--- src/rtl/nano_cpu_p_if.sv ---
// Memory bus between nano_cpu_p and a single-port synchronous memory.
// The CPU is the master. It drives the address, write data and strobes,
// and the memory answers with read data and a ready flag.
interface nano_cpu_p_if #(
    parameter int DATA_W = 16,
    parameter int ADDR_W = 8
);
    logic [ADDR_W-1:0] address;
    logic [DATA_W-1:0] dataR;
    logic [DATA_W-1:0] dataW;
    logic              ce;
    logic              we;
    logic              rdy;

    modport master (
        output address, dataW, ce, we,
        input  dataR, rdy
    );

    modport slave (
        input  address, dataW, ce, we,
        output dataR, rdy
    );
endinterface

--- src/rtl/nano_cpu_p.sv ---
// Parametrised 4-register nano CPU.
// Each instruction runs through FETCH -> EXEC -> execute state. The memory
// states FETCH, LD and WRITE wait for rdy. HALT is absorbing until reset.
module nano_cpu_p #(
    parameter int DATA_W      = 16,
    parameter int ADDR_W      = 8,
    parameter bit SIGNED_LESS = 1'b0
) (
    input  logic         ck,
    input  logic         rst,
    nano_cpu_p_if.master bus,
    output logic         halted
);

    typedef enum logic [3:0] {
        S_IDLE,
        S_FETCH,
        S_EXEC,
        S_LD,
        S_WRITE,
        S_ALU,
        S_JMP,
        S_BRANCH,
        S_HALT
    } state_e;

    localparam logic [3:0] OP_READ   = 4'h0;
    localparam logic [3:0] OP_WRITE  = 4'h1;
    localparam logic [3:0] OP_JMP    = 4'h2;
    localparam logic [3:0] OP_BRANCH = 4'h3;
    localparam logic [3:0] OP_XOR    = 4'h4;
    localparam logic [3:0] OP_SUB    = 4'h5;
    localparam logic [3:0] OP_ADD    = 4'h6;
    localparam logic [3:0] OP_LESS   = 4'h7;

    state_e state_q, state_d;
    logic [DATA_W-1:0] pc_q, pc_d;
    logic [DATA_W-1:0] ir_q, ir_d;
    logic [DATA_W-1:0] r_q [4];

    // Register-file write port, driven by the FSM.
    logic              reg_we;
    logic [1:0]        reg_wa;
    logic [DATA_W-1:0] reg_wd;

    // Instruction fields.
    logic [3:0]        f_op;
    logic [1:0]        f_rd, f_rs1, f_rs2;
    logic [ADDR_W-1:0] f_addr;

    assign f_op   = ir_q[15:12];
    assign f_rd   = ir_q[9:8];
    assign f_rs1  = ir_q[5:4];
    assign f_rs2  = ir_q[1:0];
    assign f_addr = ir_q[ADDR_W+3:4];

    logic [DATA_W-1:0] rs1_val, rs2_val;
    assign rs1_val = r_q[f_rs1];
    assign rs2_val = r_q[f_rs2];

    // PC arithmetic happens in the low ADDR_W bits only, so the upper bits stay 0.
    logic [ADDR_W-1:0] pc_lo_inc;
    logic [DATA_W-1:0] pc_inc;
    logic [DATA_W-1:0] addr_ext;
    assign pc_lo_inc = pc_q[ADDR_W-1:0] + ADDR_W'(1);
    assign pc_inc    = DATA_W'(pc_lo_inc);
    assign addr_ext  = DATA_W'(f_addr);

    // Only some IR bits and the low PC bits feed logic. These reductions keep the rest visibly consumed.
    logic ir_unused, pc_unused;
    assign ir_unused = ^ir_q;
    assign pc_unused = ^pc_q;

    logic less_flag;
    assign less_flag = SIGNED_LESS ? ($signed(rs1_val) < $signed(rs2_val))
                                   : (rs1_val < rs2_val);

    logic [DATA_W-1:0] alu_res;

    // ALU result for the register-to-register opcodes.
    // NOTE: every combinational output gets a default first, so no path leaves it unassigned and infers a latch.
    always_comb begin
        alu_res = '0;
        case (f_op)
            OP_XOR:  alu_res = rs1_val ^ rs2_val;
            OP_SUB:  alu_res = rs1_val - rs2_val;
            OP_ADD:  alu_res = rs1_val + rs2_val;
            OP_LESS: alu_res = DATA_W'(less_flag);
            default: alu_res = '0;
        endcase
    end

    // Next-state, PC/IR/register updates and memory bus outputs.
    always_comb begin
        state_d     = state_q;
        pc_d        = pc_q;
        ir_d        = ir_q;
        reg_we      = 1'b0;
        reg_wa      = f_rd;
        reg_wd      = alu_res;
        bus.ce      = 1'b0;
        bus.we      = 1'b0;
        bus.address = f_addr;
        bus.dataW   = rs2_val;
        halted      = 1'b0;

        case (state_q)
            S_IDLE: state_d = S_FETCH;

            S_FETCH: begin
                bus.ce      = 1'b1;
                bus.address = pc_q[ADDR_W-1:0];
                if (bus.rdy) begin
                    ir_d    = bus.dataR;
                    state_d = S_EXEC;
                end
            end

            S_EXEC: begin
                case (f_op)
                    OP_READ:   state_d = S_LD;
                    OP_WRITE:  state_d = S_WRITE;
                    OP_JMP:    state_d = S_JMP;
                    OP_BRANCH: state_d = S_BRANCH;
                    OP_XOR, OP_SUB, OP_ADD, OP_LESS: state_d = S_ALU;
                    default:   state_d = S_HALT;
                endcase
            end

            S_LD: begin
                bus.ce = 1'b1;
                if (bus.rdy) begin
                    reg_we  = 1'b1;
                    reg_wa  = f_rs2;
                    reg_wd  = bus.dataR;
                    pc_d    = pc_inc;
                    state_d = S_FETCH;
                end
            end

            S_WRITE: begin
                bus.ce = 1'b1;
                bus.we = 1'b1;
                if (bus.rdy) begin
                    pc_d    = pc_inc;
                    state_d = S_FETCH;
                end
            end

            S_ALU: begin
                reg_we  = 1'b1;
                pc_d    = pc_inc;
                state_d = S_FETCH;
            end

            S_JMP: begin
                pc_d    = addr_ext;
                state_d = S_FETCH;
            end

            S_BRANCH: begin
                pc_d    = (rs2_val != '0) ? addr_ext : pc_inc;
                state_d = S_FETCH;
            end

            S_HALT: halted = 1'b1;

            default: state_d = S_IDLE;
        endcase
    end

    // State, PC, IR and register file. All of them clear asynchronously on rst.
    // NOTE: sequential state uses non-blocking assignments so every register samples the pre-edge values.
    always_ff @(posedge ck or posedge rst) begin
        if (rst) begin
            state_q <= S_IDLE;
            pc_q    <= '0;
            ir_q    <= '0;
            // NOTE: the four-entry register file is architectural state and is cleared on reset like the other flops.
            for (int i = 0; i < 4; i++) begin
                r_q[i] <= '0;
            end
        end else begin
            state_q <= state_d;
            pc_q    <= pc_d;
            ir_q    <= ir_d;
            if (reg_we) begin
                r_q[reg_wa] <= reg_wd;
            end
        end
    end

endmodule

--- src/flat_wrapper.sv ---
// flat-port wrapper written by rule: the top's interface ports become plain ports
module nano_cpu_p_flat 
#(
    parameter int DATA_W      = 16,
    parameter int ADDR_W      = 8,
    parameter bit SIGNED_LESS = 1'b0
)
  (ck, rst, halted, bus_address, bus_dataW, bus_ce, bus_we, bus_dataR, bus_rdy);
  nano_cpu_p_if #(.DATA_W(DATA_W), .ADDR_W(ADDR_W)) bus_i ();
  input  logic ck;
  input  logic rst;
  output logic halted;
  output wire logic [$bits(bus_i.address)-1:0] bus_address;
  output wire logic [$bits(bus_i.dataW)-1:0] bus_dataW;
  output wire logic [$bits(bus_i.ce)-1:0] bus_ce;
  output wire logic [$bits(bus_i.we)-1:0] bus_we;
  input wire logic [$bits(bus_i.dataR)-1:0] bus_dataR;
  input wire logic [$bits(bus_i.rdy)-1:0] bus_rdy;
  assign bus_address = bus_i.address;
  assign bus_dataW = bus_i.dataW;
  assign bus_ce = bus_i.ce;
  assign bus_we = bus_i.we;
  assign bus_i.dataR = bus_dataR;
  assign bus_i.rdy = bus_rdy;
  nano_cpu_p #(.DATA_W(DATA_W), .ADDR_W(ADDR_W), .SIGNED_LESS(SIGNED_LESS)) u_core (.ck(ck), .rst(rst), .bus(bus_i), .halted(halted));
endmodule
--- config.mk ---
export PLATFORM = asap7
export DESIGN_NAME = nano_cpu_p_flat
export DESIGN_NICKNAME = d
export VERILOG_FILES = /design/src/rtl/nano_cpu_p_if.sv /design/src/rtl/nano_cpu_p.sv /design/src/flat_wrapper.sv
export SDC_FILE = /design/constraint.sdc
export NUM_CORES = 1
export LEC_CHECK = 0
export ABC_AREA = 1
export BUFFER_PORTS_ARGS = -buffer_cell BUFx2_ASAP7_75t_R
export CORE_MARGIN = 1
export CORE_UTILIZATION = 45
export CORNER = BC
export CTS_CLUSTER_DIAMETER = 25
export DETAILED_ROUTE_END_ITERATION = 10
export PLACE_DENSITY = 0.63
export SLEW_MARGIN = 20
export SYNTH_ARGS = -nofsm -noshare
export SYNTH_HDL_FRONTEND = slang
export SYNTH_SLANG_ARGS = --single-unit
--- constraint.sdc ---
# times in ps, capacitances in fF
create_clock -name ck -period 393 [get_ports ck]
set_input_delay 78.6 -clock ck [delete_from_list [all_inputs] [get_ports ck]]
set_output_delay 78.6 -clock ck [all_outputs]
set_load 1 [all_outputs]
# Yosys cells after proc, flatten, opt, wreduce, memory -nomap -nowiden
# Memories as Yosys holds them, arrays and structs flattened.
# Index checks and enable logic that the tools add are counted.
[classes]
order_cmp = 5
n_shift = 0
n_div = 0
n_mul = 0
bitwise_logic = 5
n_mux = 27
n_reduce_logical = 10
eq_ne = 14
n_addsub = 3
[ops]
columns = ["op", "count"]
rows = [
  ["$mux 16", 7],
  ["$bmux 16 s2", 2],
  ["$bwmux 64", 1],
  ["$pmux 16 s4", 1],
  ["$demux 16 s2", 1],
  ["$eq 4x3->1 const B", 8],
  ["$pmux 8 s4", 1],
  ["$mux 8", 3],
  ["$pmux 4 s5", 1],
  ["$add 16x16->16", 1],
  ["$lt 16x16->1", 1],
  ["$reduce_bool 16->1", 1],
  ["$sub 16x16->16", 1],
  ["$xor 16x16->16", 1],
  ["$mux 4", 3],
  ["$ge 3x3->1 const B", 3],
  ["$not 2->3", 3],
  ["$add 8x1->8 const B", 1],
  ["$eq 4x2->1 const B", 2],
  ["$eq 4x1->1 const B", 1],
  ["$eq 4x4->1 const B", 1],
  ["$logic_not 4->1", 1],
  ["$mux 1", 4],
  ["$mux 2", 2],
  ["other kinds (12)", 13],
]
[word_totals]
mem_count = 1
mem_bits_rw = 0
reg_bits = 92
input_bits = 19
latch_bits = 0
mem_bits_ro = 24
wordCells = 72
out_inout_bits = 27
[memory_table]
columns = ["name", "words", "word_bits", "read_ports", "rd_ports_with_merged_regs", "write_ports", "line", "text"]
rows = [
  ["(no name shown)", 8, 3, 1, 0, 0, "nano_cpu_p.sv:120", "case (f_op)"],
]

# Depth between registers and ports, before layout
# Gate-level depths: netlist of run 1.
[logic_depth]
ltp_word = 9
ltp_mapped = 19
depth_no_buf = 17

# Least setup slack after synthesis of run 1
# No wires, ideal clock.
[synth_timing]
kind = "reg-to-reg"
from = "register u_core.ir_q[0]"
to = "register u_core.r_q[40] (netlist name)"
path_stages_with_launch = 20
path_buffers = 2
period_less_slack_ps = 324.9
required_time_ps = 377.8
arrival_ps = 309.7
slack_ps = 68.1
setup_ps = 15.2
path_cell_list = "DFFASRHQNx1 -> INVx2 -> BUFx6f -> BUFx6f -> NOR2x1 -> NOR2x1 -> NOR2x2 -> NAND2x1 -> INVx1 -> FAx1 -> OAI21x1 -> NOR2x1 -> INVx2 -> AOI21x1 -> INVx1 -> NAND2x1 -> XOR2x2 -> OAI21x1 -> OAI21x1 -> AOI21x1"
[synth_via]
elab_chain_len = 9
word_cells_on_any_way = 19
classes_between = "add/sub: 2; order compare: 2; mux: 11; bitwise: 3; reduce/logical: 1"
[synth_lines]
columns = ["item", "line", "text"]
rows = [
  ["from (decl)", "nano_cpu_p.sv:38", "logic [DATA_W-1:0] ir_q, ir_d;"],
  ["from (signal assigned)", "nano_cpu_p.sv:186", "ir_q <= ir_d;"],
  ["$not 2->3 (not written as such) *", "nano_cpu_p.sv:59", "assign rs2_val = r_q[f_rs2];"],
  ["$bmux 16 s2 *", "nano_cpu_p.sv:59", ""],
  ["$mux 16 (not written as such) * (2 in series)", "nano_cpu_p.sv:59", ""],
  ["named net bus_dataW[0]", "flat_wrapper.sv:14", "output wire logic [$bits(bus_i.dataW)-1:0] bus_dataW;"],
  ["$add 16x16->16 or $sub 16x16->16 (tied branches)", "nano_cpu_p.sv:87, nano_cpu_p.sv:86", ""],
  ["$pmux 16 s4 *", "nano_cpu_p.sv:84", "case (f_op)"],
  ["$mux 16", "nano_cpu_p.sv:132", "if (bus.rdy) begin"],
  ["$mux 16 *", "nano_cpu_p.sv:107", "case (state_q)"],
  ["$bwmux 64 *", "nano_cpu_p.sv:188", "r_q[reg_wa] <= reg_wd;"],
  ["to (signal, indexed assignment)", "nano_cpu_p.sv:188", ""],
  ["to (decl)", "nano_cpu_p.sv:39", "logic [DATA_W-1:0] r_q [4];"],
]
# The timed path passes the listed nets; every way through them passes the cells marked *. The select of a mux whose other input is x is not followed.
# A chain may end at the register's enable or synchronous reset.

# Worst setup path after layout of run 1
[layout_timing]
from = "register u_core.ir_q[4]"
to = "register u_core.r_q[38] (netlist name)"
[layout_via]
elab_chain_len = 9
word_cells_on_any_way = 11
classes_between = "add/sub: 2; mux: 7; bitwise: 2"
[layout_lines]
columns = ["item", "line", "text"]
rows = [
  ["$not 2->3 (not written as such) *", "nano_cpu_p.sv:58", "assign rs1_val = r_q[f_rs1];"],
  ["$bmux 16 s2 *", "nano_cpu_p.sv:58", ""],
  ["$mux 16 (not written as such) * (2 in series)", "nano_cpu_p.sv:58", ""],
  ["$add 16x16->16, or another cell as far along", "nano_cpu_p.sv:87", "OP_ADD: alu_res = rs1_val + rs2_val;"],
  ["$pmux 16 s4 *", "nano_cpu_p.sv:84", ""],
  ["$mux 16", "nano_cpu_p.sv:132", ""],
  ["$mux 16 *", "nano_cpu_p.sv:107", ""],
  ["$bwmux 64 *", "nano_cpu_p.sv:188", ""],
]
# Every way passes the cells marked *; elsewhere a longest branch is shown, timed or not. The select of a mux whose other input is x is not followed.

==> results of run 1 <==
## per-layer routing
metal  routed length (um)  part of all wire [%]  track usage [%]
M3                   1630                    49             22.7
M4                    285                   8.6             1.92
M7                      0                     0                0
M2                   1320                    40             27.4
M6                      0                     0                0
M5                     65                   2.0             2.08
## logic make-up after synthesis
group | Yosys count
AO/OA/AOI/OAI | 358
XOR/XNOR | 28
adder cells (fa/ha/maj) | 2
buffers and inverters | 139
flip-flops | 90
other | 1
AND/OR/NAND/NOR | 457
## final timing paths
kind / depth (start not counted) / endpoint / slack (ps) / start
hold reg to reg: 1 / u_core.pc_q[3] / 40 / u_core.pc_q[3]
max in group asynchronous: 3 / u_core.r_q[4] / 254 / rst
hold / removal: 1 / u_core.pc_q[3] / 40 / u_core.pc_q[3]
min in group asynchronous: 2 / u_core.pc_q[1] / 53 / rst
setup reg to reg: 14 / u_core.r_q[38] / 33 / u_core.ir_q[4]
setup / recovery: 14 / u_core.r_q[38] / 33 / u_core.ir_q[4]
## critical path, delay by kind of cell, from the launching register on
family                   cells  cell delay, ps
AO/OA/AOI/OAI                6             108
XOR/XNOR                     1              29
adder cells (fa/ha/maj)      1              29
buffers and inverters        3              59
flip-flops                   1              61
AND/OR/NAND/NOR              3              46
## through the flow
stage          util, %  setup slack (ps)
2_1_floorplan        -              68.1
3_3_place_gp      48.1              44.3
3_5_place_dp      48.1              45.0
4_1_cts           48.6              38.2
5_1_grt           48.6              21.9
6_report          48.6              33.3
## flip-flops by register name, summed over array words and instances (netlist names)
signal	cells
u_core.r_q	64
u_core.state_q	4
u_core.pc_q	8
u_core.ir_q	14
## area by class of cell
| class | instances | share of cell area, % |
|---|---|---|
| timing repair buffer | 66 | 3.75 |
| multi-input combinational | 845 | 62.3 |
| inverter | 98 | 3.29 |
| clock inverter | 4 | 0.227 |
| tie | 90 | 2.79 |
| sequential | 90 | 24.2 |
| clock buffer | 12 | 0.879 |
| tap | 126 | 2.61 |
## cells in the mapped netlist, drive strengths merged, types with 2 or more instances
library cell  number  area, um2
NOR2             235       22.1
OAI21            119       13.9
AOI21            103       12.0
INV               98       4.62
NAND2             95       8.54
DFFASRHQN         90       34.1
AND2              85       7.49
AO21              70       6.12
BUF               41       4.91
OA21              28       2.86
OAI22             27       3.94
AND3              22       1.92
XOR2              18       2.90
XNOR2             10       1.60
NAND3              6      0.962
AO32               5      0.583
NOR3               4      0.642
OR2                4      0.350
AOI22              3      0.437
OR4                3      0.306
FA                 2      0.408
==> out/metrics.json, run 1 <==
{
  "area_delta_synth_final": {"value": 7.24, "unit": "%"},
  "htree_levels": {"value": 3},
  "setup_viol_count_final": {"value": 0},
  "slew_headroom": {"value": 50.8, "unit": "%"},
  "cts_tree": {"value": "built"},
  "critPathArrivalTime": {"value": 395, "unit": "ps"},
  "vias_in_the_first_global_route": {"value": 8789},
  "cp.required": {"value": 429, "unit": "ps"},
  "remaining_drc_errors": {"value": 0},
  "finish.instance_area": {"value": 141, "unit": "um2"},
  "drt.antenna.violating_nets": {"value": 0},
  "tns": {"value": 0, "unit": "ps"},
  "fin_skew": {"value": 4.65, "unit": "ps"},
  "routed_via_density": {"value": 7.47},
  "multi_input_area": {"value": 87.8, "unit": "um2"},
  "cts_max_path_buffers": {"value": 2},
  "antennaDiodeCount": {"value": 0},
  "complex_gate_fraction_of_the_synthesized_area": {"value": 30.6, "unit": "%"},
  "max_stage_delay": {"value": 61, "unit": "ps"},
  "floorplan.initialDensity": {"value": 45.3, "unit": "%"},
  "clock_sinks": {"value": 90},
  "layout.cells.most_common": {"value": "NOR2x1"},
  "yosysUniqueCellTypes": {"value": 39},
  "grt_pass1_wl": {"value": 5.00, "unit": "mm"},
  "finalHoldWorstSlack": {"value": 39.6, "unit": "ps"},
  "grt_setup_unrepaired": {"value": "no"},
  "mostFrequentLayoutCells": {"value": "NOR2x1 (208), OAI21x1 (119), AOI21x1 (103)"},
  "final-seq-area": {"value": 34.1, "unit": "um2"},
  "maxCapViolCount": {"value": 0},
  "synth_async_sr_flop_share": {"value": 100, "unit": "%"},
  "synth.yosys.warnings": {"value": 1},
  "crit_slowest_cell": {"value": "DFFASRHQNx1"},
  "worst_skew_pair.late_latency": {"value": 51, "unit": "ps"},
  "synth_xor_xnor_area_share": {"value": 3.43, "unit": "%"},
  "fp.coreArea": {"value": 290, "unit": "um2"},
  "critical_path_class": {"value": "flop to flop"},
  "timing.hold.worst.class": {"value": "flop to flop"},
  "layout-drive-gt1-share": {"value": 22.2, "unit": "%"},
  "yosys_register_bits": {"value": 90},
  "synth_comb_area_leader": {"value": "simple AND/OR/NAND/NOR gates"},
  "path_max_fanout": {"value": 24},
  "cts_setup_buffers": {"value": 0},
  "timing_worst_slew_pin_value": {"value": 158, "unit": "ps"},
  "postSynth.topFlopCell": {"value": "DFFASRHQNx1"},
  "yosysSeqAreaShare": {"value": 25.9, "unit": "%"},
  "gr-total-overflow": {"value": 0},
  "global_route.usage.total": {"value": 11.2, "unit": "%"},
  "std_cell_rows": {"value": 63},
  "crit_path_cell_trace": {"value": "INVx5, NOR2x1, OAI22x1, INVx1, NAND2x1, INVx1, FAx1, NOR2x1, OAI21x1, OAI21x1, XOR2x2, AO21x1, OAI22x1, AOI21x1"},
  "synth_simple_gate_area_share": {"value": 32.5, "unit": "%"},
  "finalNetCount": {"value": 1221},
  "ioPinCount": {"value": 46},
  "chipWidth": {"value": 19.1, "unit": "um"},
  "finalHoldViolations": {"value": 0},
  "floorplan.die.height": {"value": 19.1, "unit": "um"},
  "gp_congestion": {"value": 0.594},
  "drt-wirelength-per-cell": {"value": 2.48, "unit": "um"},
  "finalWirelength": {"value": 3.30, "unit": "mm"},
  "startpoint_type": {"value": "flop"},
  "die-area": {"value": 365, "unit": "um2"},
  "holdBufCountCts": {"value": 0},
  "drc_marker_count_from_the_first_detailed_route_iteration": {"value": 225},
  "final.fill_count": {"value": 1588},
  "final_cell_count_no_fill": {"value": 1331},
  "cts.repair.resized": {"value": 0},
  "cts-root-buf": {"value": "BUFx4"},
  "mappedNetlistArea": {"value": 132, "unit": "um2"},
  "place_inst": {"value": 1315},
  "synthesis.instances": {"value": 1075},
  "dr_total_vias": {"value": 9942},
  "dpl_cell_area": {"value": 139, "unit": "um2"},
  "final_period_minus_worst_setup_slack": {"value": 360, "unit": "ps"},
  "highest_clock_rate": {"value": 2780, "unit": "MHz"},
  "post_synthesis_share_of_cell_area_spent_on_full_adders_half_adders_and_majority_gates": {"value": 0.310, "unit": "%"},
  "place.port_buffers": {"value": 45},
  "clk_transition_reported_paths": {"value": 21, "unit": "ps"},
  "drv_slew": {"value": 0},
  "dpl.hpwl": {"value": 2.59, "unit": "mm"},
  "drt_pre_antenna_iters": {"value": 4},
  "largest_net_degree_at_the_start_of_global_routing": {"value": 42},
  "final.period_utilization": {"value": 91.5, "unit": "%"},
  "outcome": {"value": "finished, final reports clean"},
  "worst_setup_ep_type": {"value": "flop"},
  "cts_inserted_buffers": {"value": 9},
  "avgSynthCellArea": {"value": 0.122, "unit": "um2"}
}
Power of run 1 is left out: the tool's default activity adds up to more than one toggle a clock period on the data nets, which glitch-free logic cannot reach.
==> run 2: changes to the inputs <==
Settings changed: ABC_AREA 1 to unset, BUFFER_PORTS_ARGS -buffer_cell BUFx2_ASAP7_75t_R to unset, DONT_BUFFER_PORTS set to 1, PLACE_DENSITY 0.63 to 0.61.
==> run 2 against run 1 <==
Worst hold slack lost 13 ps. Maximum frequency shrank 6.7%. Non-clock buffer count down 27. Core utilization grew 0.27 points. Sequential share of layout area increased by 2.0 points. First-iteration DRC count up 7.6%. Critical path depth is 1 higher. Via count shrank 4.3%. Cell count decreased by 14%. Die area shrank 5.7%. Critical path type unchanged.
==> out/metrics.json, run 2 <==
{
  "outcome": {"value": "finished, final reports clean"},
  "reg2reg_depth": {"value": 15},
  "launch_instance_of_the_worst_register_to_register_path": {"value": "u_core.ir_q[5]"},
  "area_delta_synth_final": {"value": 5.85, "unit": "%"},
  "chipWidth": {"value": 18.5, "unit": "um"},
  "ioPinCount": {"value": 46},
  "mappedNetlistArea": {"value": 123, "unit": "um2"},
  "finalHoldViolations": {"value": 0},
  "startpoint_type": {"value": "flop"},
  "final_cell_count_no_fill": {"value": 1142},
  "layout.cells.most_common": {"value": "NAND2x1"},
  "setup_viol_count_final": {"value": 0},
  "synth_async_sr_flop_share": {"value": 100, "unit": "%"},
  "drv_slew": {"value": 0},
  "top_register": {"value": "u_core.r_q"},
  "place_inst": {"value": 1124},
  "gr-total-overflow": {"value": 0},
  "dr_total_vias": {"value": 9518},
  "gp_congestion": {"value": 0.593},
  "cts-root-buf": {"value": "BUFx4"},
  "finalWirelength": {"value": 3.20, "unit": "mm"},
  "cts_max_path_buffers": {"value": 2},
  "number_of_flip_flops_under_the_largest_register_name": {"value": 64},
  "largest_net_degree_at_the_start_of_global_routing": {"value": 38},
  "grt_pass1_wl": {"value": 4.70, "unit": "mm"},
  "regToRegSetupSlack": {"value": 8, "unit": "ps"},
  "synth_largest_type_area_fraction": {"value": 27.7, "unit": "%"},
  "highest_clock_rate": {"value": 2590, "unit": "MHz"},
  "maxCapViolCount": {"value": 0},
  "finalNetCount": {"value": 1038},
  "holdBufCountCts": {"value": 0},
  "synth_area_leader_cell": {"value": "DFFASRHQNx1"},
  "gr-usage-m2": {"value": 28.5, "unit": "%"},
  "crit_path_cell_trace": {"value": "BUFx6f, INVx3, BUFx3, AOI211x1, OAI22x1, INVx1, FAx1, OA211x2, OA31x2, OA31x2, OA21x2, XNOR2x2, AO221x1, OR3x1, OA211x2"},
  "slew_headroom": {"value": 55.4, "unit": "%"},
  "die-area": {"value": 344, "unit": "um2"},
  "detailedPlace.worstSlack": {"value": 5.35, "unit": "ps"},
  "mostFrequentLayoutCells": {"value": "NAND2x1 (92), DFFASRHQNx1 (90), TIEHIx1 (90)"},
  "total_buffers_and_inverters_traversed_by_the_critical_path": {"value": 4},
  "drc_marker_count_from_the_first_detailed_route_iteration": {"value": 242},
  "gr-usage-m4": {"value": 4.00, "unit": "%"},
  "gr-max-usage-layer": {"value": "M2"},
  "floorplan.die.height": {"value": 18.5, "unit": "um"},
  "final.period_utilization": {"value": 98.1, "unit": "%"},
  "hold_path_depth": {"value": 1},
  "count_leader_synth": {"value": "NAND2x1"},
  "drt-wirelength-per-cell": {"value": 2.80, "unit": "um"},
  "worst_setup_ep_type": {"value": "flop"},
  "clock_sinks": {"value": 90},
  "antennaDiodeCount": {"value": 0},
  "drt.antenna.violating_nets": {"value": 0},
  "synth_comb_area_leader": {"value": "compound AO/OA/AOI/OAI gates"},
  "layout-drive-gt1-share": {"value": 35.9, "unit": "%"},
  "yosys_register_bits": {"value": 90},
  "avgSynthCellArea": {"value": 0.130, "unit": "um2"},
  "fp.coreArea": {"value": 267, "unit": "um2"},
  "htree_levels": {"value": 3},
  "drt_pre_antenna_iters": {"value": 4},
  "crit_slowest_cell": {"value": "DFFASRHQNx1"},
  "worst_skew_pair.late_latency": {"value": 52, "unit": "ps"},
  "global_route.usage.total": {"value": 11.0, "unit": "%"},
  "remaining_drc_errors": {"value": 0},
  "complex_gate_fraction_of_the_synthesized_area": {"value": 33.5, "unit": "%"},
  "max_stage_delay": {"value": 54, "unit": "ps"},
  "path_max_fanout": {"value": 8},
  "post_synthesis_share_of_cell_area_spent_on_full_adders_half_adders_and_majority_gates": {"value": 3.21, "unit": "%"},
  "worstSetupStartpoint": {"value": "u_core.ir_q[5]"},
  "critical_path_class": {"value": "flop to flop"},
  "list_of_most_frequent_post_synthesis_cells": {"value": "NAND2x1 (92), DFFASRHQNx1 (90), AO21x1 (78)"},
  "dpl.hpwl": {"value": 2.47, "unit": "mm"},
  "grt_use_m3": {"value": 20.1, "unit": "%"},
  "timing_worst_slew_pin_value": {"value": 143, "unit": "ps"},
  "routed_via_density": {"value": 8.33},
  "cts_inserted_buffers": {"value": 9},
  "timing.hold.worst.class": {"value": "input port to flop"},
  "vias_in_the_first_global_route": {"value": 7811},
  "cts_tree": {"value": "built"},
  "yosysUniqueCellTypes": {"value": 47},
  "cp.required": {"value": 440, "unit": "ps"},
  "synth_simple_gate_area_share": {"value": 23.4, "unit": "%"},
  "critPathArrivalTime": {"value": 433, "unit": "ps"},
  "std_cell_rows": {"value": 60},
  "floorplan.initialDensity": {"value": 46.2, "unit": "%"},
  "clk_transition_reported_paths": {"value": 25, "unit": "ps"},
  "largest_registers_ranked_by_flip_flop_count": {"value": "u_core.r_q (64), u_core.ir_q (14), u_core.pc_q (8)"},
  "final.setup.worst_slack": {"value": 7.51, "unit": "ps"},
  "yosysSeqAreaShare": {"value": 27.7, "unit": "%"},
  "ys_top_cells_by_area": {"value": "DFFASRHQNx1 (28%), NAND2x1 (6.5%), AO21x1 (5.5%)"},
  "path_delay_family": {"value": "compound AO/OA/AOI/OAI gates"},
  "synthesis.instances": {"value": 947},
  "postSynth.topFlopCell": {"value": "DFFASRHQNx1"},
  "worst_hold_startpoint": {"value": "bus_dataR[10]"},
  "synth.yosys.warnings": {"value": 1},
  "min_delay_worst_endpoint": {"value": "u_core.ir_q[10]"},
  "synth_xor_xnor_area_share": {"value": 4.06, "unit": "%"},
  "final_period_minus_worst_setup_slack": {"value": 385, "unit": "ps"},
  "place.port_buffers": {"value": 0},
  "rr_endpoint": {"value": "u_core.r_q[44]"},
  "fin_skew": {"value": 5.16, "unit": "ps"}
}
-- run 2: changes by cell type after synthesis, sizes merged, moves of 28 or more --
cell   previous run  this run
OA21             28        64
OAI21           119        17
AOI21           103        19
OA211             1        55
BUF              41        69
OR3               1        29
NOR2            235        55
-- run 2: layer usage --
| layer | wire [um] | vias up |
|---|---|---|
| M4 | 389 | 50 |
| M5 | 66 | 0 |
| M3 | 1430 | 646 |
| M7 | 0 | - |
| M6 | 0 | 0 |
| M1 | - | 3406 |
| M2 | 1310 | 5416 |
-- run 2: logic make-up (layout without fill, tap and decap cells) --
| kind of cell | Yosys count | in the layout |
|---|---|---|
| compound gates | 332 | 332 |
| xor+xnor | 31 | 31 |
| fa+ha+maj | 29 | 29 |
| buf+inv | 147 | 133 |
| flops | 90 | 90 |
| other cells | 1 | 90 |
| simple gates | 317 | 317 |
-- run 2: cell type report --
cell class / count / area, um2
clock buffer: 11 / 1.33
clock inverter: 5 / 1.14
fill: 1415 / 136
inverter: 78 / 3.65
multi-input combinational: 709 / 79.0
sequential: 90 / 34.1
tap: 120 / 3.50
tie: 90 / 3.94
timing repair buffer: 39 / 3.73
-- run 2: worst register-to-register path: stages (launching register included) --
cell         delay, ps
DFFASRHQNx1         54
BUFx6f              22
INVx3               12
BUFx3               18
AOI211x1            16
OAI22x1             18
INVx1               13
FAx1                25
OA211x2             29
OA31x2              24
OA31x2              27
OA21x2              19
XNOR2x2             24
AO221x1             30
OR3x1               26
OA211x2             26
-- run 2: how the worst max path moves through the flow --
stage	end	cells after the start
after floorplan	u_core.r_q[30]	16
after detailed placement	u_core.pc_q[1]	12
final	u_core.r_q[44]	15
after global routing	u_core.r_q[44]	15
after global placement	u_core.pc_q[1]	12
after CTS	u_core.pc_q[1]	12
-- run 2: through the flow --
stage | TNS, ps | hold WS [ps] | utilization, % | area (um2)
after floorplan | 0 | 37.3 | - | 127
after global placement | 0 | 38.7 | 47.8 | 128
after detailed placement | 0 | 38.4 | 47.8 | 128
after CTS | 0 | 26.4 | 48.7 | 130
after global routing | -0.123 | 24.7 | 48.9 | 130
final | 0 | 26.9 | 48.9 | 130
-- run 2: timing repair --
item,in CTS,in global routing
setup buffers,0,2
resized for setup,0,3
setup endpoints to repair,0,22
hold endpoints to repair,0,0
Power of run 2 is left out for the same reason.
==> run 3: changes to the inputs <==
Settings changed: ABC_AREA set to 1.
==> run 3 against run 2 <==
Global-route usage increased by 0.19 points. Design area increased by 6.4%. Via count grew 3.4%. Worst hold slack improved by 2.6 ps. Flip-flop and latch count stayed put. First-iteration DRC count shrank 43%. Non-clock buffer count decreased by 9. Sequential share of layout area is 1.6 points lower. Maximum frequency increased by 4.5%.
==> out/metrics.json, run 3 (same netlist as run 1, synthesis figures left out) <==
{
  "outcome": {"value": "finished, final reports clean"},
  "crit_path_cell_trace": {"value": "INVx8, BUFx3, OAI21x1, NOR2x1, NOR2x1, NOR2x1, NOR2x1, INVx1, NOR2x1, INVx2, AOI21x1, AO21x1, AND2x2, OAI21x1, OAI21x1, AOI21x1"},
  "clk_transition_reported_paths": {"value": 22, "unit": "ps"},
  "gp_congestion": {"value": 0.605},
  "max_stage_delay": {"value": 74, "unit": "ps"},
  "grt_pass1_wl": {"value": 4.99, "unit": "mm"},
  "finalNetCount": {"value": 1185},
  "dr_total_vias": {"value": 9845},
  "top_register": {"value": "u_core.r_q"},
  "final_cell_count_no_fill": {"value": 1295},
  "reg2reg_depth": {"value": 16},
  "layout-drive-gt1-share": {"value": 19.8, "unit": "%"},
  "vias_in_the_first_global_route": {"value": 8566},
  "timing.critical_path.mode_cell": {"value": "NOR2x1"},
  "cts_tree": {"value": "built"},
  "crit_slowest_cell": {"value": "DFFASRHQNx1"},
  "launch_instance_of_the_worst_register_to_register_path": {"value": "u_core.ir_q[5]"},
  "finalWirelength": {"value": 3.32, "unit": "mm"},
  "drc_marker_count_from_the_first_detailed_route_iteration": {"value": 139},
  "setup_viol_count_final": {"value": 0},
  "timing.hold.worst.class": {"value": "input port to flop"},
  "floorplan.initialDensity": {"value": 45.3, "unit": "%"},
  "maxCapViolCount": {"value": 0},
  "cts.repair.resized": {"value": 0},
  "fp.coreArea": {"value": 290, "unit": "um2"},
  "routed_via_density": {"value": 7.60},
  "finalHoldViolations": {"value": 0},
  "place.port_buffers": {"value": 0},
  "cts-root-buf": {"value": "BUFx4"},
  "global_route.usage.total": {"value": 11.2, "unit": "%"},
  "largest_registers_ranked_by_flip_flop_count": {"value": "u_core.r_q (64), u_core.ir_q (14), u_core.pc_q (8)"},
  "worst_hold_startpoint": {"value": "bus_dataR[7]"},
  "holdBufCountCts": {"value": 0},
  "fin_skew": {"value": 4.71, "unit": "ps"},
  "critical_path_class": {"value": "flop to flop"},
  "largest_net_degree_at_the_start_of_global_routing": {"value": 39},
  "dpl.hpwl": {"value": 2.61, "unit": "mm"},
  "drv_slew": {"value": 0},
  "area_delta_synth_final": {"value": 5.48, "unit": "%"},
  "final_period_minus_worst_setup_slack": {"value": 369, "unit": "ps"},
  "slew_headroom": {"value": 48.3, "unit": "%"},
  "cts_setup_buffers": {"value": 0},
  "timing_worst_slew_pin_value": {"value": 166, "unit": "ps"},
  "worstSetupStartpoint": {"value": "u_core.ir_q[5]"},
  "drt_pre_antenna_iters": {"value": 4},
  "gr-total-overflow": {"value": 0},
  "place_inst": {"value": 1279},
  "critPathArrivalTime": {"value": 405, "unit": "ps"},
  "chipWidth": {"value": 19.1, "unit": "um"},
  "htree_levels": {"value": 3},
  "startpoint_type": {"value": "flop"},
  "cp.required": {"value": 429, "unit": "ps"},
  "tns": {"value": 0, "unit": "ps"},
  "path_max_fanout": {"value": 17},
  "die-area": {"value": 365, "unit": "um2"},
  "cts_max_path_buffers": {"value": 2},
  "final.period_utilization": {"value": 93.8, "unit": "%"},
  "hold_path_depth": {"value": 1},
  "cts_inserted_buffers": {"value": 9},
  "std_cell_rows": {"value": 63},
  "number_of_flip_flops_under_the_largest_register_name": {"value": 64},
  "remaining_drc_errors": {"value": 0},
  "clock_sinks": {"value": 90},
  "drt.antenna.violating_nets": {"value": 0},
  "ioPinCount": {"value": 46},
  "grt_setup_unrepaired": {"value": "no"},
  "layout.cells.most_common": {"value": "NOR2x1"},
  "worst_skew_pair.late_latency": {"value": 52, "unit": "ps"},
  "drt-wirelength-per-cell": {"value": 2.56, "unit": "um"},
  "highest_clock_rate": {"value": 2710, "unit": "MHz"},
  "worst_setup_ep_type": {"value": "flop"},
  "floorplan.die.height": {"value": 19.1, "unit": "um"},
  "mostFrequentLayoutCells": {"value": "NOR2x1 (208), OAI21x1 (119), AOI21x1 (103)"},
  "antennaDiodeCount": {"value": 0}
}
-- run 3: cell type report --
type                       instances  area, um2
clock buffer                      11       1.22
fill                            1586        152
inverter                          98       4.64
sequential                        90       34.1
tie                               90       3.94
clock inverter                     5      0.452
tap                              126       3.67
multi-input combinational        845       87.8
timing repair buffer              30       2.86
-- run 3: final timing paths --
kind / endpoint / slack [ps]
setup / recovery: u_core.r_q[10] / 24
hold / removal: u_core.ir_q[7] / 29
setup reg to reg: u_core.r_q[10] / 24
hold reg to reg: u_core.pc_q[2] / 39
max in group asynchronous: u_core.r_q[53] / 263
min in group asynchronous: u_core.r_q[63] / 33
-- run 3: stage by stage --
stage | setup WS (ps) | hold slack, ps | utilization (%) | cell area, um2
CTS | 28.9 | 26.8 | 47.8 | 139
global route | 14.4 | 25.0 | 47.8 | 139
detailed placement | 33.6 | 38.8 | 47.2 | 137
finish | 24.3 | 29.5 | 47.8 | 139
global placement | 36.4 | 38.8 | 47.2 | 137
floorplan | 68.1 | 37.9 | - | 135
-- run 3: per-layer routing --
layer / vias up / routed length [um] / track usage, %
M2: 5553 / 1310 / 27.5
M5: 0 / 90 / 2.52
M4: 67 / 320 / 2.43
M3: 608 / 1600 / 22.2
M6: 0 / 0 / 0
M1: 3617 / - / -
M7: - / 0 / 0
-- run 3: worst max-delay path: cells and delay by family (launching register included) --
kind,cells,cell delay (ps)
buffers and inverters,4,71
AO/OA/AOI/OAI,6,96
AND/OR/NAND/NOR,6,103
flip-flops,1,74
Power of run 3 is left out for the same reason.
